File: src/rtl/y_pulse_meter.sv
`default_nettype none
// ---------------------------------------------------------------------------
// y_pulse_meter : measures high-pulse lengths on y_in, queues them in a FWFT FIFO
// Rev 1.0
// ---------------------------------------------------------------------------
module y_pulse_meter #(
  parameter int CNT_W      = 8,
  parameter int FIFO_DEPTH = 4,
  parameter int MIN_LEN    = 1
) (
  input  logic             clk,
  input  logic             rst_n,
  input  logic             clr,
  input  logic             y_in,
  output logic             m_valid,
  input  logic             m_ready,
  output logic [CNT_W-1:0] m_len,
  output logic             m_sat,
  output logic             busy,
  output logic             ovf_sticky
);

  localparam int               PTR_W     = $clog2(FIFO_DEPTH);
  localparam logic [CNT_W-1:0] CNT_MAX   = {CNT_W{1'b1}};
  localparam logic [CNT_W-1:0] MIN_LEN_C = CNT_W'(MIN_LEN);
  localparam logic [PTR_W:0]   DEPTH_C   = (PTR_W + 1)'(FIFO_DEPTH);

  typedef enum logic [1:0] {
    ST_ARM   = 2'd0,
    ST_IDLE  = 2'd1,
    ST_COUNT = 2'd2
  } state_e;

  state_e           state_q;
  logic             y_q;
  logic             ysmp_q;
  logic [CNT_W-1:0] cnt_q;
  logic             sat_q;
  logic             push_q;
  logic [CNT_W:0]   rec_q;

  logic [CNT_W:0]   mem_q [FIFO_DEPTH];
  logic [PTR_W-1:0] wr_ptr_q;
  logic [PTR_W-1:0] rd_ptr_q;
  logic [PTR_W:0]   count_q;
  logic             ovf_q;

  logic w_empty;
  logic w_full;
  logic w_pop;
  logic w_push;
  logic w_drop;

  // ysmp_q marks that y_q holds a real sample, so ARM cannot mistake the
  // reset value of y_q for the end of a pulse that was already in progress.
  always_ff @(posedge clk or negedge rst_n) begin
    if (!rst_n) begin
      y_q    <= 1'b0;
      ysmp_q <= 1'b0;
    end else begin
      y_q    <= y_in;
      ysmp_q <= 1'b1;
    end
  end

  always_ff @(posedge clk or negedge rst_n) begin
    if (!rst_n) begin
      state_q <= ST_ARM;
      cnt_q   <= '0;
      sat_q   <= 1'b0;
      push_q  <= 1'b0;
      rec_q   <= '0;
    end else if (clr) begin
      state_q <= ST_ARM;
      cnt_q   <= '0;
      sat_q   <= 1'b0;
      push_q  <= 1'b0;
    end else begin
      push_q <= 1'b0;
      case (state_q)
        ST_ARM: begin
          if (ysmp_q && !y_q) state_q <= ST_IDLE;
        end
        ST_IDLE: begin
          if (y_q) begin
            state_q <= ST_COUNT;
            cnt_q   <= CNT_W'(1);
            sat_q   <= 1'b0;
          end
        end
        ST_COUNT: begin
          if (y_q) begin
            if (cnt_q == CNT_MAX) sat_q <= 1'b1;
            else                  cnt_q <= cnt_q + 1'b1;
          end else begin
            state_q <= ST_IDLE;
            push_q  <= sat_q || (cnt_q >= MIN_LEN_C);
            rec_q   <= {sat_q, cnt_q};
          end
        end
        default: state_q <= ST_ARM;
      endcase
    end
  end

  assign w_empty = (count_q == '0);
  assign w_full  = (count_q == DEPTH_C);
  assign w_pop   = !w_empty && m_ready;
  assign w_push  = push_q && (!w_full || w_pop);
  assign w_drop  = push_q && w_full && !w_pop;

  always_ff @(posedge clk or negedge rst_n) begin
    if (!rst_n) begin
      for (int i = 0; i < FIFO_DEPTH; i++) mem_q[i] <= '0;
      wr_ptr_q <= '0;
      rd_ptr_q <= '0;
      count_q  <= '0;
      ovf_q    <= 1'b0;
    end else if (clr) begin
      wr_ptr_q <= '0;
      rd_ptr_q <= '0;
      count_q  <= '0;
      ovf_q    <= 1'b0;
    end else begin
      if (w_push) begin
        mem_q[wr_ptr_q] <= rec_q;
        wr_ptr_q        <= wr_ptr_q + 1'b1;
      end
      if (w_pop) rd_ptr_q <= rd_ptr_q + 1'b1;
      if (w_drop) ovf_q <= 1'b1;
      if (w_push && !w_pop)      count_q <= count_q + 1'b1;
      else if (!w_push && w_pop) count_q <= count_q - 1'b1;
    end
  end

  assign m_valid        = !w_empty;
  assign {m_sat, m_len} = mem_q[rd_ptr_q];
  assign busy           = (state_q == ST_COUNT);
  assign ovf_sticky     = ovf_q;

endmodule
`default_nettype wire

File: config.mk
export PLATFORM = asap7
export DESIGN_NAME = y_pulse_meter
export DESIGN_NICKNAME = d
export VERILOG_FILES = /design/src/rtl/y_pulse_meter.sv
export SDC_FILE = /design/constraint.sdc
export NUM_CORES = 1
export LEC_CHECK = 0
export BUFFER_PORTS_ARGS = -buffer_cell BUFx2_ASAP7_75t_R
export CORE_MARGIN = 1
export CORE_UTILIZATION = 55
export CORNER = WC
export DETAILED_ROUTE_END_ITERATION = 8
export PLACE_DENSITY = 0.87
export SYNTH_ARGS = -nofsm -noshare
export SYNTH_HDL_FRONTEND = slang
export SYNTH_SLANG_ARGS = --single-unit
File: constraint.sdc
# times in ps, capacitances in fF
create_clock -name clk -period 420 [get_ports clk]
set_clock_uncertainty 20 [all_clocks]
set_input_delay 42 -clock clk [delete_from_list [all_inputs] [get_ports clk]]
set_output_delay 42 -clock clk [all_outputs]
set_load 5 [all_outputs]
==> results.toml, run 1 <==
[cts]
cts_tree = "done"
ctsHtreeMaxLevel = 3
numClockSinks = 67
cts_buffers = 9
cts-root-buf = "BUFx2"
clk_path_buf_depth = 2
clk_latency_ps = 94
clkTransAtPathRegs_ps = 50

[floorplanning]
die_h_um = 11.8
row_count = 36
ios = 17
fp.dieW_um = 11.8
die_area_um2 = 140
start_util_pct = 56.1
coreArea_um2 = 95.0

[sta]
rsz0062_at_grt = "yes"
min_period_ps = 464
tns_ps = -387
fmax_mhz = 2150
final-setup-viol-count = 9
setup_slack_ps = -44.4
finalMaxSlewViolations = 0
worst_pin_slew_ps = 224
finalHoldViolCount = 0
relSlewSlack_pct = 29.8
period_share_pct = 111

[critical_path]
end_kind = "output port"
slowest_delay_ps = 97
critPathMaxFanout = 7
crit_arrival_ps = 402
cp_common_cell = "BUFx3"
path_class = "reg -> out"
path_cells = "BUFx3 -> BUFx12f -> NAND2x2 -> OA211x2 -> AO21x1 -> BUFx3"
reg2reg_slack_ps = 12
worstPathRequired_ps = 358
timing.rr.start = "count_q[2]"
r2r.worst_path.cells = 5
start_kind = "flip-flop"
cp_slowest_cell = "DFFASRHQNx1"
r2r-end = "mem_q[9]"

[placement]
placed_area_um2 = 59.3
place_congestion = 0.540
dp_hpwl_um = 717
place_inst = 515
port_buffers = 16

[final_layout]
final_cell_area_um2 = 62.8
layout-drive-gt1-share_pct = 28.9
stdcell_count = 549
nNetsFinal = 479
antenna_cells = 0
area_delta_synth_final_pct = 17.9
final_common_cell = "TIEHIx1"
final_cell_mix = "TIEHIx1, DFFASRHQNx1, BUFx2"

[yosys]
yosys_warnings = 1
yosys_register_bits = 67
syn_area_um2 = 53.3
synth.avg_cell_area_um2 = 0.147
yosysSeqAreaShare_pct = 47.7
synth_top_area_cell = "DFFASRHQNx1"
synth_top_area_share_pct = 47.7
ys_types = 33
ys.flop_type = "DFFASRHQNx1"
syn_inst = 362
async_flop_share_pct = 100
synth_area_leaders = "DFFASRHQNx1, AOI21x1, AND4x1"

[detailed_routing]
wl_per_cell_um = 1.76
finalWirelength_um = 968
drtIter0Drc = 111
vias = 3787
drc = 0
drt_first_pass_iters = 4
viasPerCell = 6.90
ant_nets = 0

[power_and_ir_drop]
seq_power_share_pct = 53.2
power_switching_mw = 0.0799
combPwrFrac_pct = 12.7
peakVddDrop_v = 0.00217
clock_power_share_pct = 34.1
swShare_pct = 30.5
internal-power_mw = 0.181
p_leak_nw = 693
p_per_area_mw_per_mm2 = 4170

[run]
maxCapViolations = 0

[global_routing]
grt-ovfl-total = 0
track_usage_pct = 9.04
grt_pass1_wl_um = 1640
grt_max_degree = 35
grt_pass1_vias = 3536

[status]
status = "complete, but fails checks"
violations = "setup timing"

[min_path]
hp-class = "in -> async"
## power groups by stage
stage	Combinational [mW]	Clock, mW	Sequential [mW]
floorplan	0.0239	0	0.141
finish	0.0333	0.0892	0.139
global placement	0.0305	0	0.143
detailed placement	0.0311	0	0.143
global route	0.0353	0.0945	0.140
CTS	0.0329	0.0899	0.139
## cells in the mapped netlist, types with 3 or more instances
library cell  instances
DFFASRHQNx1          67
AOI21x1              38
INVx1                35
AND4x1               31
NAND2x1              25
AO21x1               22
OA21x2               19
BUFx2                17
OR3x1                15
AND2x2               14
NOR2x1               14
OA211x2              13
BUFx3                10
AND3x1                6
OR4x1                 5
OAI21x1               4
OAI22x1               3
XOR2x2                3
## per-stage QoR
step                      worst slack, ps  hold slack [ps]  util (%)  power (mW)
after floorplan                      9.02            -6.25         -       0.165
after global placement               25.8             28.9      62.5       0.173
after detailed placement             20.3             29.1      62.5       0.174
after CTS                           -45.0             11.1      65.9       0.262
after global routing                -63.8             7.17      66.1       0.270
final                               -44.4             13.1      66.1       0.262
## area by class of cell
| cell class | instances | area, um^2 |
|---|---|---|
| clock buffers | 13 | 1.31 |
| well taps | 72 | 2.10 |
| tie cells | 68 | 2.97 |
| inverters | 35 | 1.53 |
| clock inverters | 1 | 0.0729 |
| repair buffers | 61 | 5.16 |
| multi-input cells | 232 | 24.3 |
| flip-flops and latches | 67 | 25.4 |
| fillers | 443 | 32.2 |
## registers in the layout, summed over array words and instances (netlist names)
signal and cells:
mem_q 36, rec_q 9, cnt_q 8, count_q 3, rd_ptr_q 2, state_q 2, wr_ptr_q 2, ovf_sticky 1
push_q 1, sat_q 1, y_q 1, ysmp_q 1
## worst max path at each step
stage,from,endpoint,cells after the start
6_report,rd_ptr_q[1],m_len[5],6
5_1_grt,rd_ptr_q[1],m_len[0],6
4_1_cts,rd_ptr_q[1],m_len[5],6
3_5_place_dp,state_q[1],cnt_q[4],4
3_3_place_gp,state_q[1],cnt_q[4],4
2_1_floorplan,cnt_q[0],cnt_q[1],5
## repair_timing
action | in CTS | in global routing
setup buffers | 4 | 2
endpoints found under the setup margin | 10 | 23
gates resized for setup | 19 | 5
hold buffers | 11 | 0
gates cloned | 3 | 0
pin swaps | 0 | 1
hold endpoints to repair | 37 | 0
## cell families (layout without fill, tap and decap cells)
logic type / count (synthesis) / after routing / synth area share [%]
AO/OA/AOI/OAI: 109 / 109 / 23.1
XOR/XNOR: 5 / 5 / 1.53
AND/OR/NAND/NOR: 118 / 118 / 20.8
flip-flops: 67 / 67 / 47.7
buffers and inverters: 62 / 110 / 6.84
other: 1 / 68 / 0.0821
## routing by layer
layer / global-route usage [%] / vias up / wire length (um)
M1: - / 1423 / -
M4: 2.33 / 25 / 98
M2: 19.5 / 2079 / 308
M5: 2.59 / 0 / 20
M3: 19.7 / 260 / 542
M7: 0 / - / 0
M6: 0 / 0 / 0
## worst max-delay path: cells and delay by family (launching register included)
family          cells  cell delay (ps)
simple gates        1               12
flops               1               97
compound gates      2               89
buf+inv             3              107
No activity file was read; power rests on OpenSTA's default activity.
==> inputs of run 2 (changes only) <==
Settings changed: CORE_MARGIN 1 to 2.
==> run 2 against run 1 <==
- the run still ends with setup timing unresolved
- critical endpoint is now m_len[7]
- global-route usage is 2.9 points lower
- critical path depth is 1 lower
- count of clock-buffer cells in the layout is 2 lower
- die area is 37% higher
- sequential share of layout area is 0.50 points higher
- clock power is 1% higher
- combinational power hardly changed
- largest cell class unchanged
- fmax is 0.86% higher
- cell area is 1.2% lower
- core utilization is 1.1 points higher
- via count is 3.5% lower
==> results.toml, run 2 (synthesis gave the netlist of run 1 again) <==
[min_path]
hp-class = "in -> async"

[sta]
worst_pin_slew_ps = 219
rsz0062_at_grt = "yes"
fmax_mhz = 2170
whs_ps = 7.57
setup_slack_ps = -40.4
finalMaxSlewViolations = 0
relSlewSlack_pct = 31.6
final-setup-viol-count = 9
finalHoldViolCount = 0
min_period_ps = 460
period_share_pct = 110
tns_ps = -333

[placement]
placed_area_um2 = 59.2
port_buffers = 16
dp_hpwl_um = 705
place_congestion = 0.564

[final_layout]
final_cell_mix = "TIEHIx1, DFFASRHQNx1, BUFx2"
final_cell_area_um2 = 62.1
top_register = "mem_q"
final_common_cell = "TIEHIx1"
top_regs = "mem_q x36, rec_q x9, cnt_q x8"
antenna_cells = 0
fin_util_pct = 67.2
nNetsFinal = 472
largest_reg_flops = 36
area_delta_synth_final_pct = 16.5
nFillCells = 458
layout-drive-gt1-share_pct = 28.4

[power_and_ir_drop]
p_leak_nw = 668
p_per_area_mw_per_mm2 = 4240
peakVddDrop_v = 0.00176
total_power_mw = 0.263

[floorplanning]
coreArea_um2 = 92.4
die_area_um2 = 192
row_count = 35
start_util_pct = 57.7
fp.dieW_um = 13.8
ios = 17
die_h_um = 13.8

[critical_path]
r2r.worst_path.cells = 4
crit_arrival_ps = 398
start_kind = "flip-flop"
worstPathRequired_ps = 358
timing.rr.start = "state_q[0]"
reg2reg_slack_ps = 21
path_class = "reg -> out"
critPathMaxFanout = 37
r2r-end = "cnt_q[5]"
end_kind = "output port"

[status]
violations = "setup timing"
status = "complete, but fails checks"

[global_routing]
grt_pass1_vias = 3435
m4_usage_pct = 1.49
grt_util_m3_pct = 13.0
busiest_layer = "M2"
track_usage_pct = 6.14
grt-ovfl-total = 0
use_m2_pct = 13.6
grt_max_degree = 38
grt_pass1_wl_um = 1600

[detailed_routing]
drc = 0
drtIter0Drc = 136
finalWirelength_um = 944
viasPerCell = 6.74
drt_first_pass_iters = 4
vias = 3653
ant_nets = 0
wl_per_cell_um = 1.74

[cts]
clkTransAtPathRegs_ps = 58
ctsHtreeMaxLevel = 3
cts-root-buf = "BUFx2"
numClockSinks = 67
cts_tree = "done"
clk_path_buf_depth = 2
cts_buffers = 9
clk_latency_ps = 94

[run]
maxCapViolations = 0
run 2: report_power, final:
part	leakage (nW)	internal, mW	switching [mW]
logic	473	0.0140	0.0191
clock network	22.7	0.0358	0.0543
registers	172	0.126	0.0132
run 2: timing repair:
action / in CTS / in global routing
pin swaps: 0 / 0
endpoints found under the hold margin: 38 / 0
setup buffers: 1 / 0
setup endpoints to repair: 10 / 12
resized for setup: 12 / 7
hold buffers: 13 / 0
run 2: per-stage QoR:
step           std cells  worst slack [ps]
2_1_floorplan        429              9.02
3_5_place_dp         512              25.3
3_3_place_gp         512              33.1
6_report             542             -40.4
4_1_cts              542             -42.3
5_1_grt              542             -58.0
run 2: worst max-delay path, cell delays in order, from the launching register on:
cell	delay, ps
DFFASRHQNx1	97
BUFx10	56
NAND2x1	19
OA211x2	54
AO21x1	35
BUFx3	37
run 2: area by class of cell:
cell class                 instances  area (um^2)  share of cell area, %
tie                               68         2.97                   4.79
clock buffer                      11         1.04                   1.67
clock inverter                     5        0.423                  0.681
sequential                        67         25.4                   40.9
tap                               70         2.04                   3.29
timing repair buffer              54         4.36                   7.03
multi-input combinational        232         24.3                   39.1
inverter                          35         1.53                   2.47
run 2: metal layers:
layer	up-vias	wire length, um
M7	-	0
M6	0	0
M5	0	17
M4	18	85
M3	187	501
M2	2038	340
M1	1410	-
run 2: how the worst max path moves through the flow:
| stage | slack, ps | end | startpoint | cells past startpoint |
|---|---|---|---|---|
| finish | -40 | m_len[7] | rd_ptr_q[1] | 5 |
| global route | -58 | m_len[3] | rd_ptr_q[1] | 5 |
| CTS | -42 | m_len[7] | rd_ptr_q[1] | 5 |
| detailed placement | 25 | mem_q[27] | count_q[0] | 4 |
| global placement | 33 | cnt_q[5] | state_q[0] | 4 |
| floorplan | 9 | cnt_q[1] | cnt_q[0] | 5 |
==> inputs of run 3 (changes only) <==
Settings changed: REMOVE_ABC_BUFFERS set to 1.
==> run 3 against run 2 <==
- the flow still finishes with violations (setup timing)
- via count increased by 3.8%
- fmax decreased by 1.7%
- sequential power about the same
- non-clock buffer count increased by 5
- total power increased by 2.9%
- wire length increased by 4.3%
- clock power increased by 9.3%
- first-iteration DRC count decreased by 21%
- cell area increased by 1.0%
- flip-flop and latch count unchanged
- critical path type unchanged
- largest power group unchanged
==> results.toml, run 3 (synthesis gave the netlist of run 1 again) <==
[status]
status = "complete, but fails checks"
violations = "setup timing"

[detailed_routing]
viasPerCell = 6.93
finalWirelength_um = 985
wl_m4_um = 104
drc = 0
drtIter0Drc = 107
drt_first_pass_iters = 4
wl_per_cell_um = 1.80
ant_nets = 0
wl_m2_um = 333
vias = 3793
m3_length_um = 534

[final_layout]
final_common_cell = "TIEHIx1"
nNetsFinal = 477
layout-drive-gt1-share_pct = 29.4
top_regs = "mem_q x36, rec_q x9, cnt_q x8"
antenna_cells = 0
final_cell_mix = "TIEHIx1, DFFASRHQNx1, BUFx2"
area_delta_synth_final_pct = 17.7
largest_reg_flops = 36
stdcell_count = 547
top_register = "mem_q"
final_cell_area_um2 = 62.7

[cts]
numClockSinks = 67
clk_path_buf_depth = 2
cts-root-buf = "BUFx2"
cts_buffers = 9
clkTransAtPathRegs_ps = 53
clk_latency_ps = 94
cts_tree = "done"
ctsHtreeMaxLevel = 3

[floorplanning]
ios = 17
fp.dieW_um = 13.8
coreArea_um2 = 92.4
row_count = 35
die_h_um = 13.8
start_util_pct = 57.7
die_area_um2 = 192

[sta]
min_period_ps = 468
setup_slack_ps = -48.3
period_share_pct = 111
rsz0062_at_grt = "yes"
finalMaxSlewViolations = 0
fmax_mhz = 2140
finalHoldViolCount = 0
final-setup-viol-count = 9
worst_pin_slew_ps = 253
relSlewSlack_pct = 21.1
tns_ps = -399

[global_routing]
grt_max_degree = 38
grt_pass1_wl_um = 1630
grt-ovfl-total = 0
track_usage_pct = 6.26
grt_pass1_vias = 3505

[critical_path]
reg2reg_slack_ps = 16
cp_num_buf_inv = 3
cp_top_family = "buffers and inverters"
cp_common_cell = "BUFx3"
path_class = "reg -> out"
cp_slowest_cell = "DFFASRHQNx1"
worstPathRequired_ps = 358
path_cells = "BUFx3 -> BUFx6f -> NAND2x1 -> OA211x2 -> AO21x1 -> BUFx3"
crit_arrival_ps = 406
end_kind = "output port"
slowest_delay_ps = 99
critPathMaxFanout = 6
start_kind = "flip-flop"

[run]
maxCapViolations = 0

[placement]
place_congestion = 0.574
dp_hpwl_um = 696
place_inst = 512
placed_area_um2 = 59.2
port_buffers = 16

[power_and_ir_drop]
p_leak_nw = 688
p_per_area_mw_per_mm2 = 4320
total_power_mw = 0.271
peakVddDrop_v = 0.00190

[min_path]
hp-class = "in -> reg"
run 3: worst min-delay path, stage by stage:
cell,delay [ps]
BUFx2,19
BUFx2,33
BUFx2,33
OR3x1,22
INVx1,10
run 3: final cells by class:
| type | instances | area, um^2 |
|---|---|---|
| Clock buffer | 12 | 1.27 |
| Clock inverter | 4 | 0.350 |
| Fill cell | 447 | 29.7 |
| Inverter | 35 | 1.55 |
| Multi-Input combinational cell | 232 | 24.3 |
| Sequential cell | 67 | 25.4 |
| Tap cell | 70 | 2.04 |
| Tie cell | 68 | 2.97 |
| Timing Repair Buffer | 59 | 4.83 |
run 3: per-layer routing:
layer	global-route usage, %	vias up	share of wire (%)
M3	13.5	265	54
M6	0	0	0
M4	1.61	20	11
M7	0	-	0
M1	-	1421	-
M5	1.40	0	1.3
M2	13.7	2087	34
run 3: path summary, 6_finish.rpt:
check                       startpoint         end  cells past startpoint
hold reg to reg              mem_q[30]   mem_q[30]                      1
max in group asynchronous        rst_n    cnt_q[2]                      5
hold / removal                     clr  state_q[1]                      5
min in group asynchronous        rst_n   mem_q[18]                      5
setup reg to reg            count_q[2]   mem_q[19]                      5
setup / recovery           rd_ptr_q[1]    m_len[2]                      6
run 3: report_power, final:
group          switching (mW)  internal (mW)  leakage (nW)
clock network          0.0541         0.0443          26.9
logic                  0.0189         0.0137           489
registers              0.0130          0.126           172
total                  0.0860          0.184           688
run 3: timing repair:
action | CTS | global route
hold buffers | 12 | 0
pin swaps | 0 | 1
endpoints found under the hold margin | 44 | 0
setup endpoints to repair | 10 | 22
setup buffers | 2 | 3
gates resized for setup | 18 | 6
gates cloned | 2 | 0
run 3: stage by stage:
stage	hold slack, ps	worst slack (ps)	util (%)
4_1_cts	9.19	-46.1	67.5
3_5_place_dp	29.3	18.7	64.1
2_1_floorplan	-6.25	-88.9	-
6_report	11.5	-48.3	67.9
3_3_place_gp	29.0	30.0	64.1
5_1_grt	6.74	-59.7	67.9
